The PDK used here is IHP SG13G2 with a modified .lib file: the timing, capacitance and power values were changed, while the .lef, .gds and wire RC files are unchanged. All results below are for the modified .lib, and differ from what the original PDK gives.

===== src/rtl/arb_pkg.sv =====
// Shared arbiter types and helpers: FSM state, one-hot to index, reference round-robin pick.
package arb_pkg;

  typedef enum logic [0:0] {StIdle, StBusy} arb_state_e;

  function automatic logic [4:0] onehot2idx(input logic [31:0] oh);
    logic [4:0] idx;
    idx = '0;
    for (int i = 0; i < 32; i++) begin
      if (oh[i]) idx = idx | 5'(i);
    end
    return idx;
  endfunction

  // Loop-based circular search from ptr; handy as a golden model for rr_pick_comb.
  function automatic logic [31:0] rr_pick(input logic [31:0] eff, input logic [4:0] ptr,
                                          input int unsigned n);
    logic [31:0]  win;
    logic         found;
    int unsigned  idx;
    win   = '0;
    found = 1'b0;
    for (int unsigned i = 0; i < 32; i++) begin
      if (i < n) begin
        idx = ptr + i;
        if (idx >= n) idx = idx - n;
        if (!found && eff[idx[4:0]]) begin
          win[idx[4:0]] = 1'b1;
          found         = 1'b1;
        end
      end
    end
    return win;
  endfunction

endpackage


===== src/rtl/rr_pick_comb.sv =====
// Circular priority encoder: one-hot first set bit of eff searching upward from ptr.
module rr_pick_comb #(
  parameter int unsigned N    = 5,
  parameter int unsigned IDXW = $clog2(N)
) (
  input  logic [N-1:0]    eff,
  input  logic [IDXW-1:0] ptr,
  output logic [N-1:0]    winner,
  output logic            any
);

  logic [2*N-1:0] dbl;
  logic [2*N-1:0] rot;
  logic [N-1:0]   low;
  logic [N-1:0]   first;

  // Rotate right by ptr, isolate the lowest set bit, then rotate back left by ptr.
  always_comb begin
    dbl    = {eff, eff} >> ptr;
    low    = dbl[N-1:0];
    first  = low & ((~low) + N'(1));
    rot    = {first, first} << ptr;
    winner = rot[2*N-1:N];
    any    = |eff;
  end

endmodule


===== src/rtl/rr_arbiter_param.sv =====
// Parametrised round-robin arbiter with lock/hold, tenure timeout and eligibility mask.
module rr_arbiter_param
  import arb_pkg::*;
#(
  parameter int unsigned N        = 5,
  parameter int unsigned MAX_HOLD = 16,
  localparam int unsigned IDXW    = $clog2(N)
) (
  input  logic            clk,
  input  logic            reset,
  input  logic [N-1:0]    req,
  input  logic [N-1:0]    lock,
  input  logic [N-1:0]    mask,
  output logic [N-1:0]    grant,
  output logic [IDXW-1:0] grant_idx,
  output logic            grant_valid,
  output logic            timeout
);

  localparam int unsigned   HCW     = (MAX_HOLD == 0) ? 1 : $clog2(MAX_HOLD + 1);
  localparam logic [HCW-1:0] HoldMax = HCW'(MAX_HOLD);

  arb_state_e      state_q, state_d;
  logic [N-1:0]    grant_q, grant_d;
  logic [IDXW-1:0] ptr_q, ptr_d;
  logic [IDXW-1:0] idx_q;
  logic            valid_q;
  logic            timeout_q, timeout_d;
  logic [HCW-1:0]  hold_q, hold_d, hold_inc;

  logic [N-1:0]    eff;
  logic [N-1:0]    pick;
  logic            pick_any;
  logic [4:0]      pick_idx5, grant_idx5;
  logic [IDXW-1:0] ptr_next;
  logic            owner_live, owner_lock, others, expired, rearb;

  assign eff = req & mask;

  rr_pick_comb #(
    .N    (N),
    .IDXW (IDXW)
  ) u_pick (
    .eff    (eff),
    .ptr    (ptr_q),
    .winner (pick),
    .any    (pick_any)
  );

  always_comb begin
    pick_idx5 = onehot2idx(32'(pick));
    ptr_next  = (pick_idx5[IDXW-1:0] == IDXW'(N - 1)) ? '0 : pick_idx5[IDXW-1:0] + 1'b1;
    if (MAX_HOLD == 0 || hold_q == HoldMax) hold_inc = hold_q;
    else                                    hold_inc = hold_q + 1'b1;
  end

  always_comb begin
    state_d    = state_q;
    grant_d    = grant_q;
    ptr_d      = ptr_q;
    hold_d     = hold_q;
    timeout_d  = 1'b0;
    rearb      = 1'b0;
    owner_live = |(eff & grant_q);
    owner_lock = |(lock & grant_q);
    others     = |(eff & ~grant_q);
    expired    = (MAX_HOLD != 0) && (hold_q == HoldMax);

    unique case (state_q)
      StIdle: rearb = 1'b1;
      StBusy: begin
        if (!owner_live) begin
          rearb = 1'b1;
        end else if (owner_lock) begin
          if (expired && others) begin
            // ptr already sits just past the owner, so the pick lands on someone else.
            rearb     = 1'b1;
            timeout_d = 1'b1;
          end else begin
            hold_d = hold_inc;
          end
        end else begin
          rearb = 1'b1;
        end
      end
      default: ;
    endcase

    if (rearb) begin
      if (pick_any) begin
        grant_d = pick;
        ptr_d   = ptr_next;
        state_d = StBusy;
        hold_d  = (pick == grant_q) ? hold_inc : HCW'(1);
      end else begin
        grant_d = '0;
        state_d = StIdle;
        hold_d  = '0;
      end
    end

    grant_idx5 = onehot2idx(32'(grant_d));
  end

  always_ff @(posedge clk or posedge reset) begin
    if (reset) begin
      state_q   <= StIdle;
      grant_q   <= '0;
      ptr_q     <= '0;
      idx_q     <= '0;
      valid_q   <= 1'b0;
      timeout_q <= 1'b0;
      hold_q    <= '0;
    end else begin
      state_q   <= state_d;
      grant_q   <= grant_d;
      ptr_q     <= ptr_d;
      idx_q     <= grant_idx5[IDXW-1:0];
      valid_q   <= |grant_d;
      timeout_q <= timeout_d;
      hold_q    <= hold_d;
    end
  end

  assign grant       = grant_q;
  assign grant_idx   = idx_q;
  assign grant_valid = valid_q;
  assign timeout     = timeout_q;

endmodule

===== config.mk =====
export PLATFORM = ihp-sg13g2
export DESIGN_NAME = rr_arbiter_param
export DESIGN_NICKNAME = d
export VERILOG_FILES = /design/src/rtl/arb_pkg.sv /design/src/rtl/rr_pick_comb.sv /design/src/rtl/rr_arbiter_param.sv
export SDC_FILE = /design/constraint.sdc
export NUM_CORES = 1
export LEC_CHECK = 0
export ABC_AREA = 1
export ABC_CLOCK_PERIOD_IN_PS = 2200
export BUFFER_PORTS_ARGS = -buffer_cell sg13g2_buf_2
export CAP_MARGIN = 20
export CORE_ASPECT_RATIO = 1.25
export CORE_MARGIN = 22
export CORE_UTILIZATION = 36
export DETAILED_ROUTE_END_ITERATION = 7
export GPL_TIMING_DRIVEN = 0
export LIB_FILES = /design/modified/sg13g2_stdcell_typ_1p20V_25C.lib
export PLACE_DENSITY_LB_ADDON = 0.25
export SYNTH_ARGS = -nofsm -noshare
export SYNTH_HDL_FRONTEND = slang
export SYNTH_SLANG_ARGS = --single-unit

===== constraint.sdc =====
create_clock -name clk -period 2.2 [get_ports clk]
set_clock_uncertainty 0.05 [all_clocks]
set_input_delay 0.22 -clock clk [delete_from_list [all_inputs] [get_ports clk]]
set_output_delay 0.22 -clock clk [all_outputs]
set_load 0.03 [all_outputs]

===== ihp-sg13g2_excerpts/config.mk =====
# Some lines of ihp-sg13g2/config.mk
# The design's config.mk overrides what is set with ?=.
export DONT_USE_CELLS += \
sg13g2_lgcp_1 \
sg13g2_sighold \
sg13g2_slgcp_1 \
sg13g2_dfrbp_2
export MIN_ROUTING_LAYER    ?= Metal2
export MAX_ROUTING_LAYER    ?= Metal5

===== ihp-sg13g2_excerpts/tech.lef =====
# Some lines of ihp-sg13g2/lef/sg13g2_tech.lef
LAYER Metal2
  TYPE ROUTING ;
  DIRECTION VERTICAL ;
  PITCH 0.48 ;
  WIDTH 0.20 ;
END Metal2
LAYER Metal3
  TYPE ROUTING ;
  DIRECTION HORIZONTAL ;
  PITCH 0.42 ;
  WIDTH 0.20 ;
END Metal3
LAYER Metal4
  TYPE ROUTING ;
  DIRECTION VERTICAL ;
  PITCH 0.48 ;
  WIDTH 0.20 ;
END Metal4
LAYER Metal5
  TYPE ROUTING ;
  DIRECTION HORIZONTAL ;
  PITCH 0.42 ;
  WIDTH 0.20 ;
END Metal5
# Some lines of ihp-sg13g2/lef/sg13g2_stdcell.lef
SITE CoreSite
  CLASS CORE ;
  SIZE 0.48 BY 3.78 ;
END CoreSite

===== ihp-sg13g2_excerpts/setRC.tcl =====
# Some lines of ihp-sg13g2/setRC.tcl
# Resistance in kohm and capacitance in pF, per um of wire. Final timing uses extracted values instead.
set_layer_rc -layer Metal2 -resistance 2.53519E-03 -capacitance 1.69121E-04
set_layer_rc -layer Metal3 -resistance 1.54329E-03 -capacitance 1.82832E-04
set_layer_rc -layer Metal4 -resistance 6.31424E-04 -capacitance 1.66454E-04
set_layer_rc -layer Metal5 -resistance 6.84051E-04 -capacitance 8.57431E-05
set_wire_rc -signal -resistance 2.07259E-03 -capacitance 1.73072E-04
set_wire_rc -clock -resistance 2.48603E-03 -capacitance 1.44812E-04

===== ihp-sg13g2_excerpts/modified/cells.lib =====
/* modified .lib (not the original values) */
/* Excerpt of the modified library that the flow read. Cells: for some kinds of gate, the type with
   the most instances after synthesis (run 1). It also covers part of the worst setup path after
   synthesis (run 1). Delay tables are given for some arcs of that path, cut to the rows and columns
   near its slews and loads. The other tables are samples, cut to their first index points.
   Everything else is left out. */
/* /design/modified/sg13g2_stdcell_typ_1p20V_25C.lib (modified) */
library (sg13g2_stdcell_typ_1p20V_25C) {
  delay_model : table_lookup;
  capacitive_load_unit (1,pf);
  leakage_power_unit : "1pW";
  time_unit : "1ns";
  voltage_unit : "1V";
  nom_voltage : 1.2;
  power_lut_template (POWER_7x7ds1) {
    variable_1 : input_transition_time;
    variable_2 : total_output_net_capacitance;
  }
  lu_table_template (TIMING_DELAY_7x7ds1) {
    variable_1 : input_net_transition;
    variable_2 : total_output_net_capacitance;
  }
  power_lut_template (passive_POWER_7x1ds1) {
    variable_1 : input_transition_time;
  }
  cell (sg13g2_a221oi_1) {
    area : 14.5152;
    cell_leakage_power : 101.028;
    pin (Y) {
      direction : "output";
      function : "!((A1*A2)+(B1*B2)+C1)";
      timing () {
        related_pin : "A1";
        timing_sense : negative_unate;
        timing_type : combinational;
        cell_rise (TIMING_DELAY_7x7ds1) {
          index_1 ("0.0186, 0.0966");
          index_2 ("0.001, 0.0234");
          values ( \
            "0.105722, 0.304277", \
            "0.133786, 0.334422" \
          );
        }
      }
    }
    pin (A1) {
      direction : "input";
      capacitance : 0.00332254;
    }
    pin (A2) {
      direction : "input";
      capacitance : 0.00336277;
    }
    pin (B1) {
      direction : "input";
      capacitance : 0.00327547;
    }
    pin (B2) {
      direction : "input";
      capacitance : 0.00338306;
    }
    pin (C1) {
      direction : "input";
      capacitance : 0.00319861;
    }
  }
  cell (sg13g2_and3_1) {
    area : 12.7008;
    cell_leakage_power : 111.463;
    pin (X) {
      direction : "output";
      function : "(A*B*C)";
      timing () {
        related_pin : "A";
        timing_sense : positive_unate;
        timing_type : combinational;
        cell_rise (TIMING_DELAY_7x7ds1) {
          index_1 ("0.0186, 0.0966");
          index_2 ("0.001, 0.0234");
          values ( \
            "0.0943954, 0.173783", \
            "0.127785, 0.207709" \
          );
        }
      }
    }
    pin (A) {
      direction : "input";
      capacitance : 0.00263715;
    }
    pin (B) {
      direction : "input";
      capacitance : 0.00261499;
    }
    pin (C) {
      direction : "input";
      capacitance : 0.00262338;
    }
  }
  cell (sg13g2_buf_8) {
    area : 23.5872;
    cell_leakage_power : 893.57;
    pin (X) {
      direction : "output";
      function : "A";
      timing () {
        related_pin : "A";
        timing_sense : positive_unate;
        timing_type : combinational;
        cell_rise (TIMING_DELAY_7x7ds1) {
          index_1 ("0.0186, 0.0966");
          index_2 ("0.001, 0.1872");
          values ( \
            "0.0508421, 0.117127", \
            "0.0852474, 0.152602" \
          );
        }
      }
    }
    pin (A) {
      direction : "input";
      capacitance : 0.00848012;
    }
  }
  cell (sg13g2_dfrbpq_1) {
    area : 48.9888;
    cell_leakage_power : 587.093;
    pin (Q) {
      direction : "output";
      function : "IQ";
      timing () {
        related_pin : "CLK";
        timing_sense : non_unate;
        timing_type : rising_edge;
        cell_rise (TIMING_DELAY_7x7ds1) {
          index_1 ("0.0186, 0.0966, 0.174");
          index_2 ("0.001, 0.0234, 0.039");
          values ( \
            "0.10004, 0.141796, 0.169518", \
            "0.124085, 0.166209, 0.194006", \
            "0.140513, 0.18256, 0.210349" \
          );
        }
      }
    }
    pin (CLK) {
      direction : "input";
      capacitance : 0.00315744;
      internal_power () {
        rise_power (passive_POWER_7x1ds1) {
          index_1 ("0.0186, 0.0966, 0.174");
          values ( \
            "0.0131457, 0.012686, 0.0127174" \
          );
        }
      }
    }
    pin (D) {
      direction : "input";
      capacitance : 0.00161837;
    }
    pin (RESET_B) {
      direction : "input";
      capacitance : 0.00579879;
    }
    ff (IQ,IQN) {
      clear : "RESET_B'";
      clocked_on : "CLK";
      next_state : "D";
    }
  }
  cell (sg13g2_inv_1) {
    area : 5.4432;
    cell_leakage_power : 39.062;
    pin (Y) {
      direction : "output";
      function : "!(A)";
      timing () {
        related_pin : "A";
        timing_sense : negative_unate;
        timing_type : combinational;
        cell_rise (TIMING_DELAY_7x7ds1) {
          index_1 ("0.0186, 0.0966, 0.174");
          index_2 ("0.001, 0.0234, 0.039");
          values ( \
            "0.0129558, 0.053485, 0.0807263", \
            "0.025095, 0.0802488, 0.108575", \
            "0.0311594, 0.101449, 0.133079" \
          );
        }
      }
      internal_power () {
        related_pin : "A";
        rise_power (POWER_7x7ds1) {
          index_1 ("0.0186, 0.0966");
          index_2 ("0.001, 0.0234, 0.039");
          values ( \
            "0.00229274, 0.00294832, 0.00293931", \
            "0.00229206, 0.00258338, 0.00269914" \
          );
        }
      }
    }
    pin (A) {
      direction : "input";
      capacitance : 0.0026954;
    }
  }
  cell (sg13g2_mux2_1) {
    area : 18.144;
    cell_leakage_power : 246.339;
    pin (X) {
      direction : "output";
      function : "(!S*A0)+(S*A1)";
      timing () {
        related_pin : "A0";
        timing_sense : positive_unate;
        timing_type : combinational;
        cell_rise (TIMING_DELAY_7x7ds1) {
          index_1 ("0.0186, 0.0966");
          index_2 ("0.001, 0.0234");
          values ( \
            "0.0528785, 0.100146", \
            "0.0766482, 0.124138" \
          );
        }
      }
    }
    pin (A0) {
      direction : "input";
      capacitance : 0.00233566;
    }
    pin (A1) {
      direction : "input";
      capacitance : 0.00242307;
    }
    pin (S) {
      direction : "input";
      capacitance : 0.00424226;
    }
  }
  cell (sg13g2_nand2_1) {
    area : 7.2576;
    cell_leakage_power : 50.3723;
    pin (Y) {
      direction : "output";
      function : "!(A*B)";
      timing () {
        related_pin : "A";
        timing_sense : negative_unate;
        timing_type : combinational;
        cell_fall (TIMING_DELAY_7x7ds1) {
          index_1 ("0.0186, 0.0966");
          index_2 ("0.001, 0.0234");
          values ( \
            "0.0265314, 0.109245", \
            "0.0465795, 0.145727" \
          );
        }
      }
      internal_power () {
        related_pin : "B";
        rise_power (POWER_7x7ds1) {
          index_1 ("0.0186, 0.0966, 0.174");
          index_2 ("0.001, 0.0234, 0.039");
          values ( \
            "0.00230178, 0.00247588, 0.00244675", \
            "0.00212177, 0.00231524, 0.00232138", \
            "0.00225905, 0.00224248, 0.00228626" \
          );
        }
      }
    }
    pin (A) {
      direction : "input";
      capacitance : 0.00256848;
    }
    pin (B) {
      direction : "input";
      capacitance : 0.00265053;
    }
  }
  cell (sg13g2_nand2b_1) {
    area : 9.072;
    pin (Y) {
      direction : "output";
      function : "!(!A_N*B)";
      timing () {
        related_pin : "A_N";
        timing_sense : positive_unate;
        timing_type : combinational;
        cell_rise (TIMING_DELAY_7x7ds1) {
          index_1 ("0.0186, 0.0966, 0.174");
          index_2 ("0.001, 0.0234");
          values ( \
            "0.0458391, 0.103455", \
            "0.0751882, 0.133307", \
            "0.093698, 0.152348" \
          );
        }
      }
    }
    pin (A_N) {
      direction : "input";
      capacitance : 0.00199554;
    }
    pin (B) {
      direction : "input";
      capacitance : 0.00269258;
    }
  }
  cell (sg13g2_nand3_1) {
    area : 9.072;
    pin (Y) {
      direction : "output";
      function : "!(A*B*C)";
      timing () {
        related_pin : "A";
        timing_sense : negative_unate;
        timing_type : combinational;
        cell_fall (TIMING_DELAY_7x7ds1) {
          index_1 ("0.0186, 0.0966, 0.174");
          index_2 ("0.001, 0.0234");
          values ( \
            "0.038658, 0.158614", \
            "0.0610901, 0.191031", \
            "0.0753572, 0.22205" \
          );
        }
      }
      timing () {
        related_pin : "C";
        timing_sense : negative_unate;
        timing_type : combinational;
        cell_fall (TIMING_DELAY_7x7ds1) {
          index_1 ("0.0186, 0.0966, 0.174");
          index_2 ("0.001, 0.0234");
          values ( \
            "0.050293, 0.169411", \
            "0.0729458, 0.196911", \
            "0.0879023, 0.220161" \
          );
        }
      }
    }
    pin (A) {
      direction : "input";
      capacitance : 0.002563;
    }
    pin (B) {
      direction : "input";
      capacitance : 0.00267845;
    }
    pin (C) {
      direction : "input";
      capacitance : 0.00265146;
    }
  }
  cell (sg13g2_nor2_1) {
    area : 7.2576;
    cell_leakage_power : 77.9481;
    pin (Y) {
      direction : "output";
      function : "!(A+B)";
      timing () {
        related_pin : "A";
        timing_sense : negative_unate;
        timing_type : combinational;
        cell_rise (TIMING_DELAY_7x7ds1) {
          index_1 ("0.0186, 0.0966, 0.174");
          index_2 ("0.001, 0.0234, 0.039");
          values ( \
            "0.0469816, 0.193667, 0.29422", \
            "0.0734839, 0.228525, 0.329416", \
            "0.0878842, 0.25894, 0.361117" \
          );
        }
      }
    }
    pin (A) {
      direction : "input";
      capacitance : 0.0026758;
    }
    pin (B) {
      direction : "input";
      capacitance : 0.00256877;
    }
  }
  cell (sg13g2_o21ai_1) {
    area : 9.072;
    cell_leakage_power : 88.648;
    pin (Y) {
      direction : "output";
      function : "!((A1+A2)*B1)";
      timing () {
        related_pin : "A2";
        timing_sense : negative_unate;
        timing_type : combinational;
        cell_rise (TIMING_DELAY_7x7ds1) {
          index_1 ("0.0186, 0.0966, 0.174");
          index_2 ("0.001, 0.0234");
          values ( \
            "0.0502961, 0.186073", \
            "0.0755918, 0.216713", \
            "0.0933461, 0.246644" \
          );
        }
      }
    }
    pin (A1) {
      direction : "input";
      capacitance : 0.00279839;
    }
    pin (A2) {
      direction : "input";
      capacitance : 0.0027727;
    }
    pin (B1) {
      direction : "input";
      capacitance : 0.00266399;
    }
  }
  cell (sg13g2_or4_1) {
    area : 14.5152;
    cell_leakage_power : 78.1887;
    pin (X) {
      direction : "output";
      function : "(A+B+C+D)";
      timing () {
        related_pin : "A";
        timing_sense : positive_unate;
        timing_type : combinational;
        cell_rise (TIMING_DELAY_7x7ds1) {
          index_1 ("0.0186, 0.0966, 0.174");
          index_2 ("0.001, 0.0234");
          values ( \
            "0.0466095, 0.0946618", \
            "0.0763347, 0.124281", \
            "0.0968753, 0.145674" \
          );
        }
      }
    }
    pin (A) {
      direction : "input";
      capacitance : 0.00307954;
    }
    pin (B) {
      direction : "input";
      capacitance : 0.00297161;
    }
    pin (C) {
      direction : "input";
      capacitance : 0.00293262;
    }
    pin (D) {
      direction : "input";
      capacitance : 0.00283493;
    }
  }
  cell (sg13g2_xnor2_1) {
    area : 14.5152;
    cell_leakage_power : 229.825;
    pin (Y) {
      direction : "output";
      function : "!(A^B)";
    }
    pin (A) {
      direction : "input";
      capacitance : 0.00550935;
    }
    pin (B) {
      direction : "input";
      capacitance : 0.00498654;
    }
  }
  cell (sg13g2_xor2_1) {
    area : 14.5152;
    pin (X) {
      direction : "output";
      function : "(A^B)";
      timing () {
        related_pin : "B";
        timing_sense : non_unate;
        timing_type : combinational;
        cell_rise (TIMING_DELAY_7x7ds1) {
          index_1 ("0.0186, 0.0966");
          index_2 ("0.001, 0.0234");
          values ( \
            "0.0367805, 0.133675", \
            "0.055997, 0.157168" \
          );
        }
      }
    }
    pin (A) {
      direction : "input";
      capacitance : 0.00563036;
    }
    pin (B) {
      direction : "input";
      capacitance : 0.0050329;
    }
  }
}

Results with the modified .lib:
---- The excerpt's cells in the synthesized netlist (run 1) ----
instances and area
  cell             number  area (µm²)
  nand2_1          49      355.6
  nand3_1          44      399.2
  inv_1            34      185.1
  dfrbpq_1         18      881.8
  o21ai_1          18      163.3
  xnor2_1          7       101.6
  buf_8            4       94.3
  nand2b_1         4       36.3
  a221oi_1         3       43.5
  nor2_1           3       21.8
  mux2_1           1       18.1
  or4_1            1       14.5
  xor2_1           1       14.5
  and3_1           1       12.7
  other types (8)  21      230.4
  all cells        209     2572.8

---- Slew, load and delay along the worst setup path after synthesis (run 1) ----
No wires, ideal clock.
launch
  path kind ............................... in2reg
  arrival at the input port ............... 0.2200 ns
arcs
  cell      pins      transitions   input transition (ns)  fanout  output load (pF)  cell delay (ns)  arrival at the output (ns)
  nand2_1   B -> Y    rise -> fall  0.0000                 4       0.0103            0.0586           0.2786
  nand2_1   A -> Y    fall -> rise  0.0590                 2       0.0055            0.0430           0.3216
  nand3_1   B -> Y    rise -> fall  0.0356                 2       0.0052            0.0744           0.3960
  nand3_1   B -> Y    fall -> rise  0.0608                 2       0.0054            0.0515           0.4475
  nand2_1   A -> Y    rise -> fall  0.0410                 3       0.0077            0.0584           0.5059
  o21ai_1   A2 -> Y   fall -> rise  0.0516                 1       0.0026            0.0709           0.5768
  nand2_1   A -> Y    rise -> fall  0.0580                 2       0.0052            0.0536           0.6304
  inv_1     A -> Y    fall -> rise  0.0426                 2       0.0052            0.0252           0.6556
  nand2_1   A -> Y    rise -> fall  0.0214                 1       0.0025            0.0329           0.6885
  nand2_1   A -> Y    fall -> rise  0.0245                 1       0.0020            0.0240           0.7125
  nand2b_1  A_N -> Y  rise -> rise  0.0199                 1       0.0051            0.0568           0.7693
  nand2_2   A -> Y    rise -> fall  0.0319                 4       0.0126            0.0508           0.8201
  xor2_1    B -> X    fall -> rise  0.0451                 1       0.0028            0.0510           0.8711
  nand3_1   C -> Y    rise -> fall  0.0437                 2       0.0053            0.0806           0.9517
  inv_1     A -> Y    fall -> rise  0.0632                 1       0.0026            0.0234           0.9751
  nand3_1   A -> Y    rise -> fall  0.0178                 1       0.0049            0.0592           1.0343
  nand2_2   A -> Y    fall -> rise  0.0602                 4       0.0104            0.0410           1.0753
  nand2_1   A -> Y    rise -> fall  0.0424                 1       0.0026            0.0391           1.1144
  inv_1     A -> Y    fall -> rise  0.0285                 1       0.0016            0.0156           1.1301
at the end point
  arrival time ............................ 1.1301 ns
  required time ........................... 2.0779 ns
  slack ................................... 0.9478 ns

Results with the modified .lib:
==> results of run 1 <==
[critical path, stage by stage, from the launching register on]
cell and delay (ps):
dfrbpq_1 130, buf_8 70, buf_1 140, nand2_1 90
nand3_1 70, nand3_1 100, nand2_2 60, nand2_1 50
inv_1 30, nand4_1 100, nand3_1 60, nand3_1 90
nand2_2 50, xnor2_1 60, nand3_1 100, inv_1 30
nand3_1 60, nand2_2 50, nand2_1 50, inv_1 20
[kinds of logic after synthesis]
family	count (synthesis)
AOI/OAI and AO/OA	21
xor gates and xnor gates	8
buffers and inverters	41
DFF	18
muxes	1
and+or+nand+nor	120
[stage by stage]
| stage | power, W | instance area [um2] | utilization, % | setup WS [ps] | hold slack, ps |
|---|---|---|---|---|---|
| final | 0.00217 | 2980 | 43.5 | 676 | 170 |
| after CTS | 0.00217 | 2980 | 43.5 | 666 | 171 |
| after global routing | 0.00232 | 2980 | 43.5 | 451 | 177 |
| after floorplan | 0.00170 | 2570 | - | 948 | 160 |
| after global placement | 0.00195 | 2810 | 41.1 | 695 | 175 |
| after detailed placement | 0.00198 | 2870 | 42.0 | 677 | 164 |
[Yosys cell counts]
master and n:
a221oi_1 3, nand2b_1 4, dfrbpq_1 18, nand2_2 11
buf_1 1, inv_1 34, o21ai_1 18, inv_2 1
xnor2_1 7, nand4_1 3, nor2b_1 1, buf_8 4
xor2_1 1, nand2b_2 1, or4_1 1, nand3_1 44
mux2_1 1, nand3b_1 2, nor2_1 3, buf_4 1
and3_1 1, nand2_1 49
[layer usage]
layer	vias up	share of wire [%]
Metal5	-	0
Metal4	0	4.9
Metal3	35	40
Metal2	594	55
Metal1	777	-
[path summary, 6_finish.rpt]
| path | from | end | slack, ps | cells after the start |
|---|---|---|---|---|
| min reg2reg | ptr_q[0]$_DFFE_PP0P_ | ptr_q[0]$_DFFE_PP0P_ | 170 | 2 |
| min in group asynchronous | reset | hold_q[3]$_DFF_PP0_ | 190 | 2 |
| max reg2reg | ptr_q[0]$_DFFE_PP0P_ | hold_q[4]$_DFF_PP0_ | 680 | 19 |
| max | ptr_q[0]$_DFFE_PP0P_ | hold_q[4]$_DFF_PP0_ | 680 | 19 |
| max in group asynchronous | reset | grant_idx[0]$_DFF_PP0_ | 1390 | 4 |
| min | ptr_q[0]$_DFFE_PP0P_ | ptr_q[0]$_DFFE_PP0P_ | 170 | 2 |
[power groups by stage]
stage	sequential, W	combinational, W	clock, W
after global routing	0.000801	0.00131	0.000208
after global placement	0.000800	0.00115	0
final	0.000793	0.00118	0.000194
after CTS	0.000793	0.00118	0.000199
after detailed placement	0.000798	0.00118	0
after floorplan	0.000840	0.000864	0
[registers in the layout, summed over array words and instances (netlist names)]
name / flops
timeout: 1
grant: 5
grant_idx: 2
grant_valid: 1
ptr_q: 3
hold_q: 5
state_q: 1
[area by class of cell]
cell class | instances | area, um2
inverters | 35 | 192
plain buffers | 6 | 116
repair buffers | 35 | 301
multi-input cells | 150 | 1380
flip-flops and latches | 18 | 882
fillers | 447 | 3860
clock buffers | 7 | 102
==> flow_summary.yaml, run 1 <==
status:
  status: "completed"
floorplanning:
  die_area_um2: 16600
  std_cell_rows: 24
  die_h_um: 139
  num_io_pins: 27
  start_util_pct: 37.6
  fp.coreArea_um2: 6840
  n_tap_cell: 0
  fp.dieW_um: 120
detailed_routing:
  routed_wl_um: 5130
  drt_first_pass_iters: 4
  drc: 0
  drtIter0Drc: 103
  routedWlPerCell_um: 20.4
  num_vias: 1406
  dr_wl_metal3_um: 2040
  vias_per_cell: 5.60
  wl_metal2_um: 2850
  metal4_length_um: 250
  ant_nets: 0
synthesis:
  synth-compound-area-share_pct: 8.04
  synthSimpleGateAreaFrac_pct: 40.5
  synthMuxAreaShare_pct: 0.705
  synth_warnings: 1
  synth_seq_cells: 18
  syn_nets: 226
  syn_area_per_cell_um2: 12.3
  syn_area_um2: 2570
  synthTopCellsByArea: "dfrbpq_1 (34%), nand3_1 (16%), nand2_1 (14%), inv_1 (7.2%), o21ai_1 (6.3%)"
  synth-xor-area-share_pct: 4.51
  yosysSeqAreaShare_pct: 34.3
  synth_comb_area_leader: "simple AND/OR/NAND/NOR gates"
  yosysTopAreaCellShare_pct: 34.3
  synth.distinct_cells: 22
  synth_area_leader_cell: "dfrbpq_1"
  syn_inst: 209
setup_path:
  cp-start-kind: "flop"
  cp.arrival_ps: 1570
  cp_data_required_time_ps: 2250
  critPathMaxFanout: 8
  cp-end-kind: "flop"
  worstSetupPathType: "flop to flop"
timing:
  tns_ps: 0
  min_period_ps: 1520
  drv_fanout: 0
  grt_setup_unrepaired: "false"
  slew_violations: 0
  tightest_slew_ps: 235
  period_share_pct: 69.3
  final-setup-viol-count: 0
  slew_headroom_pct: 90.6
  hold_viol_final: 0
  fmax_mhz: 656
global_routing:
  metal4_usage_pct: 0
  metal3_usage_pct: 6.47
  grt_max_degree: 9
  grtUsageTotal_pct: 4.54
  grt_pass1_vias: 1389
  grt_pass1_wl_um: 8340
  top_usage_layer: "Metal2"
  antenna_found_initial: 0
  metal2_usage_pct: 12.4
  overflow: 0
layout:
  final_common_cell: "nand2_1"
  mostFrequentLayoutCells: "nand2_1 (49), nand3_1 (44), inv_1 (34)"
  syn2layout_area_growth_pct: 15.7
  fin_cells: 251
  layout-drive-gt1-share_pct: 20.3
  diodes: 0
  nets: 268
pwr:
  p_comb_share_pct: 54.4
  clkPwrFrac_pct: 9.0
  intPower_w: 0.00138
  vdd_drop_max_uv: 8410
  power_switching_w: 0.000786
  powerDensity_nw_per_um2: 728
  power.leakage_nw: 235
  p_seq_share_pct: 36.6
  switching_share_pct: 36.3
clocking:
  ctsHoldBuffers: 0
  cts_made_buffers: 5
  cts_resized: 0
  post_cts.repair.setup_buffers: 0
  cts_buffer_depth: 2
  clkTransAtPathRegs_ps: 40
  root_buffer: "buf_4"
  clock_latency_ps: 170
  cts.sinks: 18
  cts_tree: "done"
  htreeDepth: 2
run:
  maxCapViolations: 0
placed_design:
  routabilityCongestion: 0.485
  port_buffers: 26
  dp.cells: 244
  dp_hpwl_um: 4310
min_path:
  min_path_type: "flop to flop"
No activity file was read; power rests on OpenSTA's default activity.
==> inputs of run 2 (changes only) <==
--- a/config.mk
+++ b/config.mk
@@ -5,8 +5,8 @@
 export SDC_FILE = /design/constraint.sdc
 export NUM_CORES = 1
 export LEC_CHECK = 0
-export ABC_AREA = 1
-export ABC_CLOCK_PERIOD_IN_PS = 2200
+export ABC_AREA = 0
+export ABC_CLOCK_PERIOD_IN_PS = 1300
 export BUFFER_PORTS_ARGS = -buffer_cell sg13g2_buf_2
 export CAP_MARGIN = 20
 export CORE_ASPECT_RATIO = 1.25
==> constraint.sdc (replaced) <==
create_clock -name clk -period 1.3 [get_ports clk]
set_clock_uncertainty 0.05 [all_clocks]
set_input_delay 0.13 -clock clk [delete_from_list [all_inputs] [get_ports clk]]
set_output_delay 0.13 -clock clk [all_outputs]
set_load 0.03 [all_outputs]
Results with the modified .lib:
==> flow_summary.yaml, run 2 <==
status:
  status: "finished, violations left"
  violations: "negative setup slack"
detailed_routing:
  ant_nets: 0
  drc: 0
  routed_wl_um: 8020
  drtIter0Drc: 178
  drt_first_pass_iters: 4
  num_vias: 2121
  routedWlPerCell_um: 25.1
  vias_per_cell: 6.63
global_routing:
  grt_pass1_vias: 1944
  grt_pass1_wl_um: 12400
  overflow: 0
  grt_max_degree: 9
  grtUsageTotal_pct: 5.90
  antenna_found_initial: 0
pwr:
  clkPwrFrac_pct: 8.1
  p_comb_share_pct: 60.4
  power_switching_w: 0.00142
  vdd_drop_max_uv: 9330
  p_seq_share_pct: 31.4
  power.leakage_nw: 275
  powerDensity_nw_per_um2: 1030
  intPower_w: 0.00273
  switching_share_pct: 34.3
floorplanning:
  std_cell_rows: 27
  start_util_pct: 36.5
  fp.coreArea_um2: 8380
  die_area_um2: 18600
  die_h_um: 147
  num_io_pins: 27
  n_tap_cell: 0
  fp.dieW_um: 126
synthesis:
  synth_seq_cells: 18
  synthTopCellsByArea: "dfrbpq_1 (29%), o21ai_1 (8.3%), nand2_1 (5.9%), a21oi_1 (5.3%), a22oi_1 (4.6%)"
  synthMuxAreaShare_pct: 3.57
  yosys_most_used_dff: "dfrbpq_1"
  syn_area_per_cell_um2: 13.0
  yosys-top-cells-count: "o21ai_1 (28), nand2_1 (25), a21oi_1 (18), dfrbpq_1 (18), nor2_1 (16)"
  synth_warnings: 1
  syn_area_um2: 3050
  synth.distinct_cells: 31
  syn_nets: 251
  syn_inst: 234
  yosysMostFrequentCell: "o21ai_1"
  synthSimpleGateAreaFrac_pct: 32.7
  synth-compound-area-share_pct: 24.9
  yosysSeqAreaShare_pct: 28.9
  yosysTopAreaCellShare_pct: 28.9
  synth_area_leader_cell: "dfrbpq_1"
  synth_comb_area_leader: "simple AND/OR/NAND/NOR gates"
  synth-xor-area-share_pct: 2.85
layout:
  fin_area_um2: 4030
  diodes: 0
  syn2layout_area_growth_pct: 32.1
  nets: 336
  layout-drive-gt1-share_pct: 22.2
  final_common_cell: "buf_1"
  final_util_pct: 48.1
  mostFrequentLayoutCells: "buf_1 (44), buf_2 (38), o21ai_1 (28)"
timing:
  drv_fanout: 0
  min_period_ps: 1550
  fin_ws_ps: -248
  final-setup-viol-count: 16
  hold_viol_final: 0
  tns_ps: -2710
  slew_headroom_pct: 89.9
  tightest_slew_ps: 252
  worst_hold_slack_ps: 115
  slew_violations: 0
  fmax_mhz: 646
  period_share_pct: 119
  grt_setup_unrepaired: "true"
placed_design:
  port_buffers: 26
  pre_cts_slack_ps: -705
  dp_hpwl_um: 5970
  post_dp_cell_area_um2: 3370
  routabilityCongestion: 0.509
clocking:
  cts.sinks: 18
  clkTransAtPathRegs_ps: 40
  cts_buffer_depth: 2
  cts_made_buffers: 5
  root_buffer: "buf_4"
  htreeDepth: 2
  clock_latency_ps: 170
  cts_tree: "done"
  ctsHoldBuffers: 0
setup_path:
  cp.arrival_ps: 1590
  cp-end-kind: "flop"
  r2r-end: "hold_q[1]$_DFF_PP0_"
  reg2reg_from: "ptr_q[2]$_DFFE_PP0P_"
  cp-endpoint: "hold_q[1]$_DFF_PP0_"
  critPathMaxFanout: 6
  rrSetupSlack_ps: -250
  cp-start-kind: "flop"
  worstSetupPathType: "flop to flop"
  startpoint: "ptr_q[2]$_DFFE_PP0P_"
  reg2reg_depth: 12
  cp_data_required_time_ps: 1340
run:
  maxCapViolations: 0
min_path:
  min_path_type: "input pin to asynchronous set/reset pin"
run 2: cell types whose count changed in the layout (fill, tap and decap cells not counted), moves of 13 or more:
cell,change
a21oi_1,+15
a22oi_1,+13
buf_1,+34
inv_1,-23
nand2_1,-26
nand3_1,-33
run 2: through the flow:
stage,total power (W),std cells
2_1_floorplan,0.00277,234
3_3_place_gp,0.00319,260
3_5_place_dp,0.00325,271
4_1_cts,0.00404,312
5_1_grt,0.00437,320
6_report,0.00415,320
run 2: how the worst min path moves through the flow:
stage / cells past startpoint / slack, ps / start / end
final: 2 / 110 / reset / hold_q[4]$_DFF_PP0_
after global routing: 2 / 110 / reset / state_q$_DFFE_PP0P_
after CTS: 2 / 110 / reset / hold_q[4]$_DFF_PP0_
after detailed placement: 1 / 210 / grant[2]$_DFF_PP0_ / grant[2]$_DFF_PP0_
after global placement: 2 / 200 / grant[4]$_DFF_PP0_ / grant[4]$_DFF_PP0_
after floorplan: 3 / 220 / hold_q[4]$_DFF_PP0_ / timeout$_DFF_PP0_
run 2: cells by family after synthesis:
family / Yosys count
AOI/OAI and AO/OA: 74
xor gates and xnor gates: 6
buffers and inverters: 23
DFF: 18
muxes: 6
and+or+nand+nor: 107
run 2: critical path, stage by stage (launching register included):
cell and delay [ps]:
dfrbpq_2 130, buf_16 70, nor2b_2 90, a22oi_1 160, and4_2 270, buf_1 70
and2_1 90, a221oi_1 80, buf_2 100, mux2_1 100, nand4_1 110, buf_4 100
o21ai_1 70
run 2: final cells by class:
class / instances / area, um2
multi-input cells: 193 / 2010
fillers: 533 / 4340
flip-flops and latches: 18 / 885
repair buffers: 80 / 811
inverters: 11 / 59.9
clock buffers: 8 / 109
plain buffers: 10 / 161
run 2: layer usage:
| metal | global-route usage (%) | vias to the layer above | wire length (um) |
|---|---|---|---|
| Metal1 | - | 1043 | - |
| Metal5 | 0 | - | 0 |
| Metal2 | 16.0 | 970 | 4050 |
| Metal4 | 0.455 | 0 | 628 |
| Metal3 | 8.13 | 108 | 3350 |
run 2: power by group through the flow:
stage / Sequential (W) / Clock, W / Combinational (W)
floorplan: 0.00136 / 0 / 0.00141
global placement: 0.00130 / 0 / 0.00189
detailed placement: 0.00130 / 0 / 0.00195
CTS: 0.00131 / 0.000343 / 0.00239
global route: 0.00132 / 0.000365 / 0.00268
finish: 0.00130 / 0.000338 / 0.00251
run 2: repair_timing:
action / CTS / global route
setup buffers: 36 / 8
gates resized for setup: 38 / 3
pin swaps: 30 / 15
setup endpoints to repair: 16 / 16
==> inputs of run 3 (changes only) <==
--- a/config.mk
+++ b/config.mk
@@ -15,7 +15,6 @@
 export DETAILED_ROUTE_END_ITERATION = 7
 export GPL_TIMING_DRIVEN = 0
 export LIB_FILES = /design/modified/sg13g2_stdcell_typ_1p20V_25C.lib
-export PLACE_DENSITY_LB_ADDON = 0.25
 export SYNTH_ARGS = -nofsm -noshare
 export SYNTH_HDL_FRONTEND = slang
 export SYNTH_SLANG_ARGS = --single-unit
Results with the modified .lib:
==> flow_summary.yaml, run 3 (same netlist as run 2, synthesis figures left out) <==
status:
  status: "finished, violations left"
  violations: "negative setup slack"
run:
  maxCapViolations: 0
detailed_routing:
  vias_per_cell: 6.73
  drt_first_pass_iters: 5
  drc: 0
  routed_wl_um: 7870
  ant_nets: 0
  routedWlPerCell_um: 25.1
  drtIter0Drc: 190
  num_vias: 2112
layout:
  syn2layout_area_growth_pct: 28.0
  fillCellCount: 527
  regArea_um2: 885
  diodes: 0
  nets: 330
  fin_cells: 314
  final_util_pct: 46.7
  mostFrequentLayoutCells: "buf_1 (40), buf_2 (35), o21ai_1 (28)"
  fin_area_um2: 3910
  layout-drive-gt1-share_pct: 22.0
  multi_input_area_um2: 2010
  final_common_cell: "buf_1"
clocking:
  cts.sinks: 18
  root_buffer: "buf_4"
  cts_buffer_depth: 2
  clkTransAtPathRegs_ps: 40
  cts_tree: "done"
  clock_latency_ps: 170
  cts_made_buffers: 5
  ctsHoldBuffers: 0
  htreeDepth: 2
setup_path:
  cp-end-kind: "flop"
  critPathMaxFanout: 8
  cp-start-kind: "input pin"
  path_common_cell: "buf_2"
  crit_chain: "buf_2 -> and2_1 -> buf_2 -> buf_2 -> o21ai_1 -> and4_2 -> buf_4 -> and2_1 -> a221oi_1 -> buf_2 -> mux2_1 -> nand4_1 -> buf_4 -> o21ai_1"
  cp.arrival_ps: 1660
  max_stage_delay_ps: 270
  cp_data_required_time_ps: 1340
  critPathSlowestCell: "and4_2"
  worstSetupPathType: "input pin to flop"
  rrSetupSlack_ps: -310
placed_design:
  dp_hpwl_um: 5980
  post_dp_cell_area_um2: 3370
  dp.cells: 271
  port_buffers: 26
  routabilityCongestion: 0.514
  pre_cts_slack_ps: -665
floorplanning:
  n_tap_cell: 0
  fp.dieW_um: 126
  num_io_pins: 27
  die_h_um: 147
  die_area_um2: 18600
  start_util_pct: 36.5
  fp.coreArea_um2: 8380
  std_cell_rows: 27
pwr:
  p_comb_share_pct: 59.1
  p_seq_share_pct: 32.4
  switching_share_pct: 34.6
  power_switching_w: 0.00139
  vdd_drop_max_uv: 6400
  intPower_w: 0.00262
  clkPwrFrac_pct: 8.5
  power.leakage_nw: 279
  p_total_w: 0.00401
  powerDensity_nw_per_um2: 1030
timing:
  fmax_mhz: 618
  hold_viol_final: 0
  period_share_pct: 124
  slew_headroom_pct: 89.5
  final-setup-viol-count: 16
  slew_violations: 0
  tightest_slew_ps: 262
  drv_fanout: 0
  fin_ws_ps: -317
  min_period_ps: 1620
  grt_setup_unrepaired: "true"
global_routing:
  grt_pass1_vias: 1882
  grt_max_degree: 9
  overflow: 0
  grt_pass1_wl_um: 11800
  antenna_found_initial: 0
  grtUsageTotal_pct: 5.64
min_path:
  min_path_type: "input pin to asynchronous set/reset pin"
run 3: cell count changes in the layout (fill, tap and decap cells not counted), sizes merged:
cell  previous run  this run
buf             98        92
run 3: power by group through the flow:
stage | clock [W] | combinational (W) | sequential [W]
global placement | 0 | 0.00187 | 0.00130
global route | 0.000373 | 0.00254 | 0.00132
detailed placement | 0 | 0.00194 | 0.00130
CTS | 0.000347 | 0.00222 | 0.00130
floorplan | 0 | 0.00141 | 0.00136
finish | 0.000339 | 0.00237 | 0.00130
run 3: path summary, 6_finish.rpt:
path	startpoint	to	cells after the start
worst max-delay path	mask[2]	hold_q[1]$_DFF_PP0_	14
worst min-delay path	reset	hold_q[4]$_DFF_PP0_	2
worst max register to register	ptr_q[0]$_DFFE_PP0P_	hold_q[1]$_DFF_PP0_	12
worst min register to register	grant[4]$_DFF_PP0_	grant[4]$_DFF_PP0_	2
max in group asynchronous	reset	grant[4]$_DFF_PP0_	4
min in group clk	grant[4]$_DFF_PP0_	grant[4]$_DFF_PP0_	2
run 3: area by class of cell:
cell class | count | share of cell area, %
Buffer | 10 | 3.02
Sequential cell | 18 | 22.6
Clock buffer | 8 | 2.78
Timing Repair Buffer | 74 | 18.6
Inverter | 11 | 1.53
Multi-Input combinational cell | 193 | 51.5
run 3: metal layers:
layer	part of all wire (%)	vias up	global-route usage, %	routed length [um]
Metal5	0	-	0	0
Metal4	8.4	0	0.126	663
Metal3	42	127	8.25	3340
Metal2	49	959	15.0	3860
Metal1	-	1026	-	-
run 3: through the flow:
stage | hold WS [ps] | setup TNS (ps)
after floorplan | 215 | -153
after global placement | 201 | -2840
after detailed placement | 203 | -7770
after CTS | 108 | -1360
after global routing | 109 | -3660
final | 111 | -2720
run 3: critical path: cells and delay by family:
family / cells / cell delay, ps
buffers and inverters: 6 / 580
and+or+nand+nor: 4 / 550
AOI/OAI and AO/OA: 3 / 300
muxes: 1 / 100
run 3: repair_timing:
item,in CTS,in global routing
pin swaps,22,11
setup endpoints to repair,16,16
gates resized for setup,28,4
setup buffers,22,16
